--- src/rtl/hdmi_period_scheduler.sv ---
// TMDS period scheduler: delays sync/DE/RGB by LEAD clocks and emits mode/CTL so that
// each active-video run is preceded by a preamble and guard band. Feature macro: HDMI_GUARD_BAND_EN.
module hdmi_period_scheduler #(
   parameter int PREAMBLE_LEN = 8,
   parameter int GUARD_LEN    = 2
) (
   input  logic       clk_pixel,
   input  logic       rst,
   input  logic       in_hsync,
   input  logic       in_vsync,
   input  logic       in_de,
   input  logic [7:0] in_red,
   input  logic [7:0] in_green,
   input  logic [7:0] in_blue,
   output logic       out_hsync,
   output logic       out_vsync,
   output logic       out_de,
   output logic [7:0] out_red,
   output logic [7:0] out_green,
   output logic [7:0] out_blue,
   output logic [1:0] mode,
   output logic [3:0] ctl,
   output logic       sched_err
);

   localparam int LEAD   = PREAMBLE_LEN + GUARD_LEN;
   localparam int W      = 27;
   localparam int DE_BIT = 24;

   localparam logic [1:0] MODE_CONTROL  = 2'd0;
   localparam logic [1:0] MODE_PREAMBLE = 2'd1;
   localparam logic [1:0] MODE_GUARD    = 2'd2;
   localparam logic [1:0] MODE_VIDEO    = 2'd3;

   // Stage 0 doubles as in_de_q; stage LEAD drives the out_* ports.
   logic [LEAD:0][W-1:0] pipe_q;
   logic                 feed_de;

   always_ff @(posedge clk_pixel or posedge rst) begin
      if (rst) begin
         pipe_q <= '0;
      end else begin
         pipe_q <= {pipe_q[LEAD-1:0],
                    {in_hsync, in_vsync, in_de, in_red, in_green, in_blue}};
      end
   end

   assign {out_hsync, out_vsync, out_de, out_red, out_green, out_blue} = pipe_q[LEAD];
   assign feed_de = pipe_q[LEAD-1][DE_BIT];

   logic [1:0] mode_d;
   logic [3:0] ctl_d;
   logic       sched_err_d;
   logic [1:0] mode_q;
   logic [3:0] ctl_q;
   logic       sched_err_q;

`ifdef HDMI_GUARD_BAND_EN
   typedef enum logic [1:0] {
      ST_CONTROL  = 2'd0,
      ST_PREAMBLE = 2'd1,
      ST_GUARD    = 2'd2,
      ST_VIDEO    = 2'd3
   } state_t;

   localparam logic [3:0] PRE_LOAD   = 4'(PREAMBLE_LEN - 1);
   localparam logic [3:0] GUARD_LOAD = 4'(GUARD_LEN - 1);

   state_t     state_q;
   state_t     state_d;
   logic [3:0] cnt_q;
   logic [3:0] cnt_d;
   logic       rise;
   logic       accept;

   assign rise = in_de & ~pipe_q[0][DE_BIT];

   always_comb begin
      state_d     = state_q;
      cnt_d       = cnt_q;
      // A rise is usable only when no sequence is running and the previous run is ending.
      accept      = rise & ((state_q == ST_CONTROL) | ((state_q == ST_VIDEO) & ~feed_de));
      sched_err_d = rise & ~accept;
      case (state_q)
         ST_CONTROL: begin
            if (accept) begin
               state_d = ST_PREAMBLE;
               cnt_d   = PRE_LOAD;
            end else if (feed_de) begin
               state_d = ST_VIDEO;
            end
         end
         ST_PREAMBLE: begin
            if (cnt_q == 4'd0) begin
               state_d = ST_GUARD;
               cnt_d   = GUARD_LOAD;
            end else begin
               cnt_d = cnt_q - 4'd1;
            end
         end
         ST_GUARD: begin
            if (cnt_q == 4'd0) begin
               state_d = ST_VIDEO;
            end else begin
               cnt_d = cnt_q - 4'd1;
            end
         end
         default: begin
            if (accept) begin
               state_d = ST_PREAMBLE;
               cnt_d   = PRE_LOAD;
            end else if (!feed_de) begin
               state_d = ST_CONTROL;
            end
         end
      endcase

      if (feed_de) begin
         mode_d = MODE_VIDEO;
      end else if (state_d == ST_PREAMBLE) begin
         mode_d = MODE_PREAMBLE;
      end else if (state_d == ST_GUARD) begin
         mode_d = MODE_GUARD;
      end else begin
         mode_d = MODE_CONTROL;
      end
      ctl_d = (mode_d == MODE_PREAMBLE) ? 4'b0001 : 4'b0000;
   end
`else
   always_comb begin
      mode_d      = feed_de ? MODE_VIDEO : MODE_CONTROL;
      ctl_d       = 4'b0000;
      sched_err_d = 1'b0;
   end
`endif

   always_ff @(posedge clk_pixel or posedge rst) begin
      if (rst) begin
`ifdef HDMI_GUARD_BAND_EN
         state_q <= ST_CONTROL;
         cnt_q   <= 4'd0;
`endif
         mode_q      <= MODE_CONTROL;
         ctl_q       <= 4'b0000;
         sched_err_q <= 1'b0;
      end else begin
`ifdef HDMI_GUARD_BAND_EN
         state_q <= state_d;
         cnt_q   <= cnt_d;
`endif
         mode_q      <= mode_d;
         ctl_q       <= ctl_d;
         sched_err_q <= sched_err_d;
      end
   end

   assign mode      = mode_q;
   assign ctl       = ctl_q;
   assign sched_err = sched_err_q;

endmodule

--- config.mk ---
export PLATFORM = asap7
export DESIGN_NAME = hdmi_period_scheduler
export DESIGN_NICKNAME = d
export VERILOG_FILES = /design/src/rtl/hdmi_period_scheduler.sv
export SDC_FILE = /design/constraint.sdc
export NUM_CORES = 1
export LEC_CHECK = 0
export BUFFER_PORTS_ARGS = -buffer_cell BUFx2_ASAP7_75t_R
export CAP_MARGIN = 20
export CELL_PAD_IN_SITES_DETAIL_PLACEMENT = 1
export CELL_PAD_IN_SITES_GLOBAL_PLACEMENT = 1
export CORE_MARGIN = 2.5
export CORE_UTILIZATION = 56
export CORNER = TC
export CTS_CLUSTER_SIZE = 20
export DETAILED_ROUTE_END_ITERATION = 8
export GPL_ROUTABILITY_DRIVEN = 0
export MAX_ROUTING_LAYER = M5
export PLACE_DENSITY = 0.93
export SLEW_MARGIN = 10
export SYNTH_ARGS = -nofsm -noshare
export SYNTH_HDL_FRONTEND = slang
export SYNTH_SLANG_ARGS = --single-unit
--- constraint.sdc ---
# times in ps, capacitances in fF
create_clock -name clk_pixel -period 468 [get_ports clk_pixel]
set_input_delay 93.6 -clock clk_pixel [delete_from_list [all_inputs] [get_ports clk_pixel]]
set_output_delay 93.6 -clock clk_pixel [all_outputs]
set_load 0.5 [all_outputs]
==> summary.md, run 1 <==
| Metric | Value |
|---|---|
| WS Path Type | reg -> out |
| Clk pwr share | 42.5% |
| Combinational power share | 5.6% |
| Vias per inst | 4.68 |
| DP Area | 156 um2 |
| DR WL M4 | 167 um |
| CTS Buf Count | 34 |
| Row cnt | 57 |
| Slew margin rel. | 38.4% |
| Area of the multi-input gates | 0 um2 |
| I/O pins | 63 |
| DRT iter0 DRCs | 198 |
| RSZ-0062 raised after global routing | no |
| Flops & latches, synth | 297 |
| Layout cell share with drive strength beyond 1 | 42.3% |
| Routed Antenna Nets | 0 |
| Core box area | 239 um2 |
| Fin nets | 1049 |
| CTS tree | built |
| Clk_skew | 5.72 ps |
| Mapped Cells | 628 |
| P_int | 0.000958 W |
| Synth top area share | 82.4% |
| P_leak | 93.4 nW |
| Setup-failing EPs final | 0 |
| Switching share of power | 24.5% |
| Psw | 0.000311 W |
| Synth area leaders | DFFASRHQNx1 82%, INVx3 16%, BUFx2 1.7% |
| Routed vias | 5397 |
| Sequential power share | 52.0% |
| Arrival time worst endpoint | 188 ps |
| Worst-Skew Late Latency | 91 ps |
| DRC Markers | 0 |
| WL final | 1840 um |
| Die Span X | 20.6 um |
| Final Max Slew Viols | 0 |
| Port Buf Inserts | 57 |
| Die area | 425 um2 |
| Worst reg-to-reg path cell count | 1 |
| Post-DP HPWL | 1340 um |
| Clk slew on worst S/H paths | 16 ps |
| Sequential share of the synthesized area | 82.4% |
| Fin area | 165 um2 |
| Final Hold Fails | 0 |
| Vias in the first global route | 6061 |
| Wire per inst | 1.60 um |
| Worst-Margin Slew | 197 ps |
| Max VDD drop | 2990 uV |
| Highest Clock Rate | 3550 MHz |
| Synth warn | 1 |
| FILL cells | 1511 |
| Max-Cap Viols | 0 |
| Crit path capture type | output port |
| Clock Tree Buf Depth | 3 |
| Drt pass-1 iters | 4 |
| Most frequent cells in the layout | 297 x INVx3, 297 x DFFASRHQNx1, 297 x TIEHIx1 |
| M3 wire length | 1210 um |
| Grt total ovfl | 0 |
| Die H | 20.6 um |
| Initial Util | 57.1% |
| Crit path launch type | flop |
| Synthesized area per cell | 0.218 um2 |
| Yosys cell types | 5 |
| Hold Crit Class | in -> async |
| Final period utilization | 60.1% |
| Max H-tree Level | 2 |
| M2 WL | 413 um |
| Setup_tns | 0 ps |
| Syn-to-layout area delta | 21.0% |
| Fin crit period | 281 ps |
| Status | complete, no violations |
| Syn Std Cell Area | 137 um2 |
| Root Driver | BUFx4 |
| GR Util All Layers | 6.82% |
| CP required | 374 ps |
| Post-CTS sizing | 0 |
| Multi-input gates | 0 |
| Power density over the cells | 7670 mW/mm2 |
| Yosys top cell by area | DFFASRHQNx1 |
| Largest net degree at the start of global routing | 110 |
| Worst-path maximum fanout | 3 |
| Ant. Diodes | 0 |
| CTS Sinks | 297 |
| First-pass GRT wire length | 2880 um |
[layout make-up]
type	count	area, um2	share of cell area, %
clock buffer	54	7.79	4.71
inverter	298	21.8	13.2
sequential	297	113	68.1
tap	114	3.32	2.01
tie	302	13.2	7.99
timing repair buffer	87	6.62	4.00
[state kept, by name, summed over array words and instances (netlist names)]
name	cells
out_green	8
out_red	8
out_blue	8
pipe_q	269
mode	1
out_vsync	1
out_hsync	1
feed_de	1
[worst max-delay path, stage by stage (launching register included)]
cell and delay [ps]:
DFFASRHQNx1 65, INVx3 13, BUFx2 19
[per-stage QoR]
step | util [%] | hold WS [ps] | std cells | worst slack [ps] | total power (W)
floorplan | - | 51.4 | 928 | 111 | 0.000725
global placement | 65.0 | 51.4 | 1071 | 230 | 0.000731
detailed placement | 65.0 | 51.8 | 1071 | 227 | 0.000737
CTS | 68.6 | 0.121 | 1138 | 182 | 0.00127
global route | 69.1 | 12.3 | 1152 | 177 | 0.00131
finish | 69.1 | 14.3 | 1152 | 187 | 0.00127
[cell usage after synthesis]
cell type	number
INVx3	298
DFFASRHQNx1	297
BUFx2	31
TIEHIx1	1
TIELOx1	1
[kinds of logic after synthesis]
logic type | Yosys count | share of synthesized area [%]
flops | 297 | 82.4
buf+inv | 329 | 17.6
other cells | 2 | 0.0640
[final timing paths]
check	startpoint	to	slack [ps]
max in group asynchronous	rst	pipe_q[14]	273
min in group clk_pixel	in_green[7]	pipe_q[15]	20
worst max register to register	pipe_q[27]	pipe_q[54]	369
worst max-delay path	mode[0]	mode[1]	187
worst min register to register	pipe_q[136]	pipe_q[163]	46
worst min-delay path	rst	pipe_q[170]	14
[power by group through the flow]
stage          Sequential, W  Clock (W)  Combinational, W
2_1_floorplan       0.000672          0         0.0000537
5_1_grt             0.000661   0.000570         0.0000774
3_5_place_dp        0.000672          0         0.0000651
6_report            0.000659   0.000539         0.0000708
4_1_cts             0.000660   0.000546         0.0000670
3_3_place_gp        0.000669          0         0.0000613
[layer usage]
layer  part of all wire [%]  GRT usage, %  vias to the layer above
M1                        -             -                     2051
M2                       22          7.10                     3104
M3                       66          14.1                      186
M4                      9.1          2.41                       56
M5                      2.8          1.28                        0
M6                        0             -                        0
M7                        0             -                        -
[repair_timing]
action,in CTS,in global routing
setup buffers,0,0
endpoints found under the hold margin,13,14
hold buffers,13,14
(Power assumes the default switching activity.)
==> inputs of run 2 (changes only) <==
--- a/config.mk
+++ b/config.mk
@@ -10,13 +10,13 @@
 export CELL_PAD_IN_SITES_DETAIL_PLACEMENT = 1
 export CELL_PAD_IN_SITES_GLOBAL_PLACEMENT = 1
 export CORE_MARGIN = 2.5
-export CORE_UTILIZATION = 56
+export CORE_UTILIZATION = 52
 export CORNER = TC
 export CTS_CLUSTER_SIZE = 20
 export DETAILED_ROUTE_END_ITERATION = 8
 export GPL_ROUTABILITY_DRIVEN = 0
 export MAX_ROUTING_LAYER = M5
-export PLACE_DENSITY = 0.93
+export PLACE_DENSITY = 0.88
 export SLEW_MARGIN = 10
 export SYNTH_ARGS = -nofsm -noshare
 export SYNTH_HDL_FRONTEND = slang
==> constraint.sdc (replaced) <==
# times in ps, capacitances in fF
create_clock -name clk_pixel -period 290 [get_ports clk_pixel]
set_input_delay 58 -clock clk_pixel [delete_from_list [all_inputs] [get_ports clk_pixel]]
set_output_delay 58 -clock clk_pixel [all_outputs]
set_load 0.5 [all_outputs]
==> summary.md, run 2 (synthesis gave the netlist of run 1 again) <==
| Metric | Value |
|---|---|
| Row cnt | 59 (+3.5%) |
| Max-Cap Viols | 0 (unchanged) |
| CTS Sinks | 297 (unchanged) |
| Port Buf Inserts | 57 (unchanged) |
| WS Path Type | reg -> out |
| DRT iter0 DRCs | 118 (-40%) |
| Highest Clock Rate | 4100 MHz |
| Ant. Diodes | 0 (unchanged) |
| Max FFs per register | 269 (unchanged) |
| Vias per inst | 4.77 (+1.8%) |
| Routed Antenna Nets | 0 (unchanged) |
| First-pass GRT wire length | 3300 um (+15%) |
| Grt total ovfl | 0 (unchanged) |
| Hold Crit Class | in -> async |
| DRC Markers | 0 (unchanged) |
| FILL cells | 1700 (+13%) |
| Worst reg-to-reg path cell count | 1 (unchanged) |
| Arrival time worst endpoint | 186 ps (-2 ps) |
| WL final | 2020 um (+9.7%) |
| Post-DP HPWL | 1240 um (-7.2%) |
| Crit path capture type | output port |
| Slew margin rel. | 64.0% (+26 points) |
| Max H-tree Level | 2 (unchanged) |
| Worst-path maximum fanout | 3 (unchanged) |
| Area of the multi-input gates | 0 um2 (unchanged) |
| Largest net degree at the start of global routing | 91 (-17%) |
| CTS Buf Count | 34 (unchanged) |
| Fin crit period | 244 ps |
| Clk slew on worst S/H paths | 15 ps (about the same) |
| Fin worst setup slack | 46.2 ps (-140 ps) |
| GR Util All Layers | 7.49% (+0.67 points) |
| Clock Tree Buf Depth | 3 (unchanged) |
| Layout cell share with drive strength beyond 1 | 45.5% (+3.3 points) |
| Reg2reg setup slack | 185 ps (-184 ps) |
| Multi-input gates | 0 (unchanged) |
| Sequential cell area | 113 um2 (unchanged) |
| Fin area | 171 um2 (+3.2%) |
| Most frequent cells in the layout | 298 x INVx3, 297 x DFFASRHQNx1, 297 x TIEHIx1 |
| Clk_skew | 6.23 ps (+0.506 ps) |
| Critical R2R Capture | pipe_q[129] |
| M3 wire length | 1290 um (+6.9%) |
| CTS tree | built |
| Die area | 450 um2 (+5.8%) |
| DP Area | 156 um2 (+0.34%) |
| R2r startpoint | pipe_q[102] |
| Post-place setup slack | 106 ps (-122 ps) |
| CP required | 232 ps (-142 ps) |
| M2 WL | 489 um (+18%) |
| Die H | 21.2 um (+2.9%) |
| Wire per inst | 1.66 um (+3.7%) |
| Commonest non-fill, non-tap cell in the layout | INVx3 |
| Root Driver | BUFx4 |
| Setup-failing EPs final | 0 (unchanged) |
| Fin nets | 1108 (+5.6%) |
| Drt pass-1 iters | 3 (-1) |
| Power density over the cells | 12500 mW/mm2 (+63%) |
| Most flop-heavy register | pipe_q |
| Crit path launch type | flop |
| Final total power | 0.00213 W (+68%) |
| Worst-Skew Late Latency | 93 ps (about the same) |
| Worst-Margin Slew | 115 ps (-81.9 ps) |
| Final Max Slew Viols | 0 (unchanged) |
| Die Span X | 21.2 um (+2.9%) |
| RSZ-0062 raised after global routing | no |
| Final Hold Fails | 0 (unchanged) |
| Setup bufs post-CTS | 0 (unchanged) |
| Routed vias | 5809 (+7.6%) |
| DR WL M4 | 180 um (+7.8%) |
| P_leak | 98.9 nW (+5.9%) |
| Status | complete, no violations |
| Core box area | 257 um2 (+7.5%) |
| Syn-to-layout area delta | 24.9% |
| Vias in the first global route | 6419 (+5.9%) |
| Setup_tns | 0 ps (unchanged) |
| Max VDD drop | 5490 uV (+83%) |
| Final period utilization | 84.1% |
| Initial Util | 53.1% (-4.0 points) |
| I/O pins | 63 (unchanged) |
==> run 2: worst max path at each step <==
stage | startpoint | endpoint | slack, ps
finish | mode[0] | out_de | 46
global route | mode[0] | out_de | 35
CTS | mode[0] | out_de | 40
detailed placement | rst | out_hsync | 106
global placement | rst | out_red[4] | 108
floorplan | rst | feed_de | 38
==> run 2: repair_timing <==
action                     4_1_cts  5_1_grt
hold endpoints to repair       110        0
resized for setup                0        0
setup endpoints to repair        0        0
hold buffers                    82        0
==> run 2: metrics by stage <==
stage	hold WS, ps	utilization, %	std cells
floorplan	47.6	-	928
global placement	51.4	60.7	1079
detailed placement	51.8	60.7	1079
CTS	7.11	66.3	1218
global route	2.79	66.3	1218
finish	5.60	66.3	1218
==> run 2: worst max-delay path: stages (launching register included) <==
cell	delay, ps
DFFASRHQNx1	64
INVx3	12
BUFx2	19
==> run 2: final cells by class <==
cell class	instances	area share, %
clock buffer	56	4.98
clock inverter	1	0.0427
inverter	298	12.8
sequential	297	66.0
tap	118	2.02
tie	302	7.74
timing repair buffer	146	6.47
==> run 2: routing by layer <==
layer / GRT usage (%) / part of all wire (%) / vias up
M1: - / - / 2172
M2: 8.16 / 24 / 3352
M3: 15.2 / 64 / 216
M4: 2.57 / 8.9 / 69
M5: 1.48 / 2.9 / 0
M6: - / 0 / 0
M7: - / 0 / -
==> run 2: where the power goes <==
part	internal [W]	switching, W	total [W]
Clock	0.000549	0.000391	0.000940
Sequential	0.00101	0.0000490	0.00106
Combinational	0.0000472	0.0000821	0.000129
